### src/rtl/data_mem_arbiter.sv
// data_mem_arbiter
//   Shares one data-memory port between two requesters: port 0 (core
//   load/store path) and port 1 (debug/loader engine). One access at a time,
//   round-robin on ties, fixed memory occupancy of MEM_LAT cycles, and a
//   one-cycle ack pulse after each access.
//
// Ports
//   clock, reset            : clock, synchronous active-high reset
//   reqN/weN/addrN/wdataN   : request handshake and fields of port N
//   gntN                    : port N owns the memory (ACCESS and ACK)
//   ackN                    : one-cycle completion pulse for port N
//   rdata                   : data of the last completed read
//   mem_en/mem_we           : memory enable / single write strobe
//   mem_addr/mem_wdata      : latched address / write data
//   mem_rdata               : combinational memory read data
//   busy/owner              : arbiter not idle / granted port index
module data_mem_arbiter #(
  parameter int ADDR_W  = 8,
  parameter int DATA_W  = 16,
  parameter int MEM_LAT = 1
) (
  input  logic              clock,
  input  logic              reset,
  input  logic              req0,
  input  logic              we0,
  input  logic [ADDR_W-1:0] addr0,
  input  logic [DATA_W-1:0] wdata0,
  output logic              gnt0,
  output logic              ack0,
  input  logic              req1,
  input  logic              we1,
  input  logic [ADDR_W-1:0] addr1,
  input  logic [DATA_W-1:0] wdata1,
  output logic              gnt1,
  output logic              ack1,
  output logic [DATA_W-1:0] rdata,
  output logic              mem_en,
  output logic              mem_we,
  output logic [ADDR_W-1:0] mem_addr,
  output logic [DATA_W-1:0] mem_wdata,
  input  logic [DATA_W-1:0] mem_rdata,
  output logic              busy,
  output logic              owner
);

  // A latency of 0 behaves as 1; the counter is 4 bits wide (1..15).
  localparam int LAT = (MEM_LAT < 1) ? 1 : MEM_LAT;

  typedef enum logic [1:0] {IDLE, ACCESS, ACK} state_t;

  state_t      state;
  logic        last_owner;
  logic        we_l;
  logic [3:0]  cnt;

  // Winner of an arbitration in IDLE: on a tie, the port that was not served
  // last; otherwise whichever port is requesting.
  logic pick;
  assign pick = (req0 && req1) ? ~last_owner : req1;

  always_ff @(posedge clock) begin
    if (reset) begin
      state      <= IDLE;
      last_owner <= 1'b1;
      we_l       <= 1'b0;
      cnt        <= '0;
      gnt0       <= 1'b0;
      gnt1       <= 1'b0;
      ack0       <= 1'b0;
      ack1       <= 1'b0;
      rdata      <= '0;
      mem_en     <= 1'b0;
      mem_we     <= 1'b0;
      mem_addr   <= '0;
      mem_wdata  <= '0;
      busy       <= 1'b0;
      owner      <= 1'b0;
    end else begin
      case (state)
        IDLE: begin
          if (req0 || req1) begin
            // Fields are latched here so later input changes cannot disturb
            // the access in flight.
            owner     <= pick;
            we_l      <= pick ? we1 : we0;
            mem_addr  <= pick ? addr1 : addr0;
            mem_wdata <= pick ? wdata1 : wdata0;
            cnt       <= 4'(LAT - 1);
            gnt0      <= ~pick;
            gnt1      <= pick;
            mem_en    <= 1'b1;
            busy      <= 1'b1;
            // With a one-cycle access the first ACCESS cycle is also the last.
            mem_we    <= (LAT == 1) ? (pick ? we1 : we0) : 1'b0;
            state     <= ACCESS;
          end
        end
        ACCESS: begin
          if (cnt != 4'd0) begin
            cnt    <= cnt - 4'd1;
            // Raise the write strobe for the final ACCESS cycle only.
            mem_we <= (cnt == 4'd1) ? we_l : 1'b0;
          end else begin
            if (!we_l) begin
              rdata <= mem_rdata;
            end
            mem_en <= 1'b0;
            mem_we <= 1'b0;
            ack0   <= ~owner;
            ack1   <= owner;
            state  <= ACK;
          end
        end
        ACK: begin
          ack0       <= 1'b0;
          ack1       <= 1'b0;
          gnt0       <= 1'b0;
          gnt1       <= 1'b0;
          busy       <= 1'b0;
          last_owner <= owner;
          state      <= IDLE;
        end
        default: begin
          state  <= IDLE;
          gnt0   <= 1'b0;
          gnt1   <= 1'b0;
          ack0   <= 1'b0;
          ack1   <= 1'b0;
          mem_en <= 1'b0;
          mem_we <= 1'b0;
          busy   <= 1'b0;
        end
      endcase
    end
  end

endmodule

### config.mk
export PLATFORM = asap7
export DESIGN_NAME = data_mem_arbiter
export DESIGN_NICKNAME = d
export VERILOG_FILES = /design/src/rtl/data_mem_arbiter.sv
export SDC_FILE = /design/constraint.sdc
export NUM_CORES = 1
export LEC_CHECK = 0
export BUFFER_PORTS_ARGS = -buffer_cell BUFx2_ASAP7_75t_R
export CORE_ASPECT_RATIO = 1.2
export CORE_MARGIN = 1.5
export CORE_UTILIZATION = 25
export CORNER = WC
export CTS_BUF_LIST = BUFx2_ASAP7_75t_R BUFx4_ASAP7_75t_R BUFx8_ASAP7_75t_R
export DETAILED_ROUTE_END_ITERATION = 12
export SLEW_MARGIN = 0
export SYNTH_ARGS = -nofsm -noshare
export SYNTH_HDL_FRONTEND = slang
export SYNTH_SLANG_ARGS = --single-unit
export TNS_END_PERCENT = 1
### constraint.sdc
# times in ps, capacitances in fF
create_clock -name clock -period 420 [get_ports clock]
set_input_delay 0 -clock clock [delete_from_list [all_inputs] [get_ports clock]]
set_output_delay 0 -clock clock [all_outputs]
set_load 3 [all_outputs]
Yosys cells after proc, flatten, opt, wreduce, memory -nomap -nowiden --
Cells that the tools add are included.
Operators by class: add/sub/neg operators 1, $mul 0, div/mod/pow operators 0, order comparisons 0, eq/ne operators 6, shift-type cells 0, multiplexer cells 26, bitwise gates (word level) 8, reductions and logical operators 13
Operator list (number):
- $mux W16 | 1
- $mux W1 | 11
- $pmux W1 S2 | 5
- $reduce_and A2 Y1 | 5
- $reduce_and A3 Y1 | 3
- $mux W4 | 2
- $mux W8 | 1
- $not A1 Y1 | 8
- $pmux W4 S2 | 1
- $ne A2 B2 Y1 const B | 3
- $pmux W1 S3 | 2
- $eq A4 B1 Y1 const B | 1
- $mux W2 | 2
- $pmux W2 S2 | 1
- $reduce_bool A4 Y1 | 1
- $sub A4 B1 Y4 const B | 1
- $eq A2 B1 Y1 const B | 1
- $eq A2 B2 Y1 const B | 1
- $logic_not A2 Y1 | 1
- $reduce_bool A2 Y1 | 1
- $logic_and A1 B1 Y1 | 1
- $logic_or A1 B1 Y1 | 1
Word-level totals: flip-flop bits (word level) 56, latch bits 0, bits in writable memories 0, bits in read-only memories 0, output and inout port bits 48, memories kept 0

Depth between registers and ports, before layout --
Gate-level depths: netlist (run 1).
depth after elaboration 5, mapped depth 8, gate-level depth less buffers 4

Worst setup path before layout (run 1) --
No wires, ideal clock.
path type register to register, start point register cnt[0], end point register rdata[13], library setup time 27.3 ps, data arrival time 359.8 ps, slack 32.9 ps, cell stages (with the launch flop) 8, period minus slack after synthesis 387.1 ps, path through DFFHQNx1 -> NAND2x1 -> OR5x1 -> BUFx6f -> BUFx12f -> NAND2x1 -> OA211x2 -> BUFx3
Between the ends: cells in the longest elaborated chain, start to end 3
RTL lines:
- start, declared | RTL line 54 | logic [3:0] cnt;
- start signal, assigned | RTL line 88 | cnt <= 4'(LAT - 1);
- start signal, assigned | RTL line 100 | cnt <= cnt - 4'd1;
- $reduce_bool A4 Y1 | RTL line 99 | if (cnt != 4'd0) begin
- $not A1 Y1 (no line)
- $reduce_and A3 Y1 (no line)
- end signal, assigned | RTL line 105 | rdata <= mem_rdata;
- end, declared | RTL line 36 | output logic [DATA_W-1:0] rdata,
Every way passes these cells. A chain may end at the register's enable or synchronous reset.

Worst setup path in the final report (run 1) --
start point register state[1], end point register mem_wdata[0]
Between the ends: cells in the longest elaborated chain, start to end 2
RTL lines:
- start, declared | RTL line 51 | state_t state;
- start signal, assigned | RTL line 63 | state <= IDLE;
- start signal, assigned | RTL line 95 | state <= ACCESS;
- start signal, assigned | RTL line 111 | state <= ACK;
- $logic_not A2 Y1 | RTL line 79 | case (state)
- $reduce_and A2 Y1 (no line)
- end signal, assigned | RTL line 87 | mem_wdata <= pick ? wdata1 : wdata0;
- end, declared | RTL line 40 | output logic [DATA_W-1:0] mem_wdata,
Every way passes these cells.

==> metrics.cfg, run 1 <==
[place]
gp_congestion=0.543
io_buffer_count=117
numPlacedInstances=492
dpl_cell_area_um2=48.1
hpwl_um=732

[pwr]
seqPwrFrac_pct=46.7
cellInternalPower_mw=0.221
power_frac_comb_pct=32.4
power_density_nw_per_um2=5420
irDropWorstVdd_mv=1.55
switching_power_mw=0.0888
swShare_pct=28.6
p_clk_share_pct=20.9
p_leak_nw=720

[clock_network]
root_buffer=BUFx4
clk-insertion-delay-late_ps=85
ctsHoldBuffers=101
htreeDepth=2
clkTransAtPathRegs_ps=45
cts.sinks=56
cts_buffer_depth=2
post-cts-setup-buffers=0
cts.repair.resized=0
cts_tree=done
cts_buffers=5

[sta]
timing.final.hold_violations=0
fin_tns_setup_ps=0
rsz0062_at_grt=no
relSlewSlack_pct=17.4
fin_crit_sh_pct=95.7
hold_ws_ps=4.97
setup_viol=0
clock.fmax_mhz=2490
skew_ps=5.23
slew_viol_final=0
fin_crit_ps=402
tightest_slew_ps=264

[floorplanning]
core_um2=155
io-pin-count=118
dieArea_um2=244
start_util_pct=25.7
die_h_um=16.8
fp.dieW_um=14.5
row_count=50

[flow_run]
maxCapViolations=0

[logic_synthesis]
yosys_warnings=1
synth_ff_type=DFFHQNx1
ys_seq_area_share_pct=41.1
synth.avg_cell_area_um2=0.130
synth_nets=377
synth_cell_type_count=28
netlist_area_um2=39.8
ys_seq_elements=56
async_flop_share_pct=0
postSynthCellCount=307

[cells_and_area]
nets=583
drive_above_1_share_pct=64.2
final_cell_area_um2=57.2
area_delta_synth_final_pct=43.9
diodes=0
layoutNonFillerInstCount=614
final_core_util_pct=37.0

[worst_setup_path]
slowest_stage=DFFHQNx1
startpoint_type=flop
cp_top_family=compound AO/OA/AOI/OAI gates
cp_data_arrival_time_ps=486
crit_type=reg2reg
cp_slowest_stage_delay_ps=107
worst-path-max-fanout=26
worstPathCellList=AND2x4, OA211x2, AO222x2, BUFx2, AND2x2
crit_buf_inv=1
crit_required_ps=505
critPathCaptureType=flop

[global_route]
grt_pass1_wl_um=1610
grt_pass1_vias=3361
grt_max_degree=33
track_usage_pct=5.11
overflow=0

[detailed_routing]
drtPass1Iterations=3
drt-total-wl_um=1060
drtIter0Drc=53
vias_per_cell=5.67
drc=0
vias=3479
wl_per_cell_um=1.72
antenna_left=0

[worst_hold_path]
hp-class=in2reg

[outcome]
status=finished clean

## area by class of cell
type | count | area, um2
fillers | 722 | 97.4
repair buffers | 239 | 17.6
multi-input cells | 156 | 17.1
flip-flops and latches | 56 | 16.3
well taps | 100 | 2.92
inverters | 55 | 2.43
clock buffers | 8 | 0.831
## metal layers
metal	share of wire (%)	track usage (%)	wire [um]
M2	39	10.8	407
M3	46	9.99	482
M4	9.8	2.14	104
M5	6.0	2.02	63
M6	0	0	0
M7	0	0	0
## worst reg2reg max path: stages (launching register included)
cell and delay [ps]:
DFFHQNx1 107, AND2x4 45, OA211x2 105, AO222x2 85
BUFx2 32, AND2x2 28
## stage by stage
step | setup WS, ps | power [mW]
after floorplan | 32.9 | 0.218
after CTS | 22.5 | 0.311
after detailed placement | 54.3 | 0.233
after global placement | 58.7 | 0.233
final | 18.1 | 0.310
after global routing | 7.66 | 0.322
## cells in the final DEF, fill, tap and decap left out, types with 5 or more instances in the layout
master,count
AO222x2,10
NAND2x1,19
AND3x1,6
INVx1,53
OAI21x1,7
AO22x1,14
AND2x4,5
AND2x2,24
OA21x2,19
OA211x2,22
BUFx2,238
BUFx4,5
DFFHQNx1,56
AO21x1,9
## registers in the layout (all words and copies together) (netlist names)
signal and count:
mem_wdata 16, rdata 16, mem_addr 8, cnt 4, state 2, ack0 1, ack1 1, busy 1
gnt0 1, gnt1 1, last_owner 1, mem_en 1, mem_we 1, owner 1, we_l 1
## logic make-up (layout without fill, tap and decap cells)
| kind of cell | Yosys count | count (layout) | synth area share [%] |
|---|---|---|---|
| compound gates | 86 | 86 | 26.0 |
| buf+inv | 95 | 302 | 15.9 |
| simple gates | 70 | 70 | 17.0 |
| flops | 56 | 56 | 41.1 |
## power groups by stage
stage                     combinational, mW  clock, mW  sequential (mW)
final                                 0.100     0.0650            0.145
after global routing                  0.106     0.0710            0.145
after CTS                            0.0991     0.0674            0.145
after detailed placement             0.0835          0            0.150
after global placement               0.0829          0            0.150
after floorplan                      0.0684          0            0.149
## synthesized netlist by cell type, types with 6 or more instances
master / number / share of area (%)
AND2x2: 24 / 5.3
AND3x1: 6 / 1.3
AO21x1: 9 / 2.0
AO222x2: 10 / 4.4
AO22x1: 14 / 4.6
BUFx2: 16 / 2.9
BUFx3: 17 / 3.7
DFFHQNx1: 56 / 41
INVx1: 54 / 5.9
NAND2x1: 19 / 4.2
OA211x2: 22 / 6.5
OA21x2: 19 / 4.9
OAI21x1: 7 / 2.1
## worst paths after layout
kind | start | endpoint | slack (ps) | depth (start not counted)
min reg2reg | ack0 | ack0 | 101 | 2
max reg2reg | state[1] | mem_wdata[0] | 18 | 5
min | we0 | we_l | 5 | 4
max | state[1] | mem_wdata[0] | 18 | 5
Power figures use the tool's default switching activity.
==> run 2, diff against run 1 <==
- BUFFER_PORTS_ARGS: -buffer_cell BUFx2_ASAP7_75t_R -> -buffer_cell BUFx4_ASAP7_75t_R
- CTS_CLUSTER_SIZE: unset -> 25
==> metrics.cfg, run 2 (synthesis results as in run 1) <==
[global_route]
overflow=0  ; unchanged
track_usage_pct=5.22  ; +0.11 points
grt_pass1_wl_um=1640  ; +1.9%
grt_max_degree=33  ; unchanged
grt_pass1_vias=3358  ; -0.089%

[floorplanning]
dieArea_um2=244  ; unchanged
start_util_pct=25.7  ; unchanged
core_um2=155  ; unchanged
io-pin-count=118  ; unchanged
row_count=50  ; unchanged
fp.dieW_um=14.5  ; unchanged
die_h_um=16.8  ; unchanged

[cells_and_area]
layout_commonest_cell=BUFx4
nets=556  ; -4.6%
ff_latch_area_um2=16.3  ; unchanged
reg_top3=mem_wdata x16, rdata x16, mem_addr x8
layout_common_cells=BUFx4 (122), BUFx2 (92), DFFHQNx1 (56), INVx1 (53), AND2x2 (24)
diodes=0  ; unchanged
area_delta_synth_final_pct=47.4
drive_above_1_share_pct=62.2  ; -2.0 points
fill_cells=740  ; +2.5%
final_core_util_pct=37.9  ; +0.91 points
multi_input_area_um2=17.1  ; unchanged

[sta]
fin_crit_ps=406  ; +4.07 ps
fin_tns_setup_ps=0  ; unchanged
relSlewSlack_pct=17.9  ; +0.50 points
slew_viol_final=0  ; unchanged
rsz0062_at_grt=no
fin_crit_sh_pct=96.7  ; +0.97 points
setup_viol=0  ; unchanged
skew_ps=6.16  ; +0.926 ps
timing.final.hold_violations=0  ; unchanged
tightest_slew_ps=263  ; -1.60 ps
fin_ws_ps=14.0  ; -4.07 ps
clock.fmax_mhz=2460  ; -1.0%

[clock_network]
clkTransAtPathRegs_ps=48  ; +4 ps
cts_tree=done
htreeDepth=2  ; unchanged
cts_buffers=5  ; unchanged
cts_buffer_depth=2  ; unchanged
clk-insertion-delay-late_ps=89  ; +3 ps
root_buffer=BUFx4
cts.sinks=56  ; unchanged

[worst_setup_path]
crit_type=reg2reg
worst-path-max-fanout=26  ; unchanged
crit_required_ps=511  ; +6 ps
startpoint_type=flop
cp_data_arrival_time_ps=497  ; +10 ps
critPathCaptureType=flop
r2r_slack_ps=14  ; -4 ps

[outcome]
status=finished clean

[detailed_routing]
vias=3354  ; -3.6%
drt-total-wl_um=1040  ; -1.4%
vias_per_cell=5.71  ; +0.84%
wl_per_cell_um=1.78  ; +3.1%
antenna_left=0  ; unchanged
drc=0  ; unchanged
drtPass1Iterations=3  ; unchanged
drtIter0Drc=68  ; +28%

[pwr]
power_density_nw_per_um2=5350  ; -1.3%
p_leak_nw=812  ; +13%
irDropWorstVdd_mv=1.44  ; -7.2%

[worst_hold_path]
hp-class=in2reg

[place]
gp_congestion=0.547  ; +0.72%
hpwl_um=743  ; +1.5%
io_buffer_count=117  ; unchanged
dp_slack_ps=47.0  ; -7.24 ps

[flow_run]
maxCapViolations=0  ; unchanged

run 2: critical path: stages (launching register included):
cell and delay [ps]:
DFFHQNx1 112, AND2x4 48, OA211x2 103, AO222x2 80
BUFx2 33, AND2x4 26
run 2: layer usage:
layer	track usage [%]	routed length, um
M2	11.2	415
M3	9.92	468
M4	2.32	91
M5	2.06	67
M6	0	0
M7	0	0
run 2: worst paths after layout:
path                                    end  cells past startpoint  startpoint
worst max-delay path            mem_addr[1]                      5    state[0]
worst min-delay path            mem_addr[0]                      4    addr0[0]
worst max register to register  mem_addr[1]                      5    state[0]
worst min register to register         ack0                      2        ack0
run 2: layout make-up:
cell class / instances / area share [%]
clock inverters: 3 / 0.373
repair buffers: 212 / 32.6
clock buffers: 5 / 0.871
inverters: 55 / 4.16
multi-input cells: 156 / 29.2
flip-flops and latches: 56 / 27.9
well taps: 100 / 4.98
run 2: what timing repair did:
item / 4_1_cts / 5_1_grt
endpoints found under the hold margin: 50 / 0
gates resized for setup: 0 / 0
hold buffers: 87 / 0
setup buffers: 0 / 0
run 2: through the flow:
| step | power [mW] | hold slack, ps | std cells | cell area (um2) |
|---|---|---|---|---|
| 5_1_grt | 0.325 | 2.46 | 587 | 58.6 |
| 6_report | 0.314 | 7.14 | 587 | 58.6 |
| 3_5_place_dp | 0.245 | 40.4 | 492 | 51.5 |
| 4_1_cts | 0.317 | 3.49 | 587 | 58.6 |
| 2_1_floorplan | 0.218 | 34.5 | 307 | 39.8 |
| 3_3_place_gp | 0.244 | 40.3 | 492 | 51.5 |
run 2: power breakdown:
group	total [mW]	internal [mW]	switching, mW	leakage [nW]
registers	0.145	0.139	0.00535	153
logic	0.108	0.0633	0.0444	648
clock network	0.0605	0.0193	0.0411	11.4
total	0.314	0.222	0.0908	812
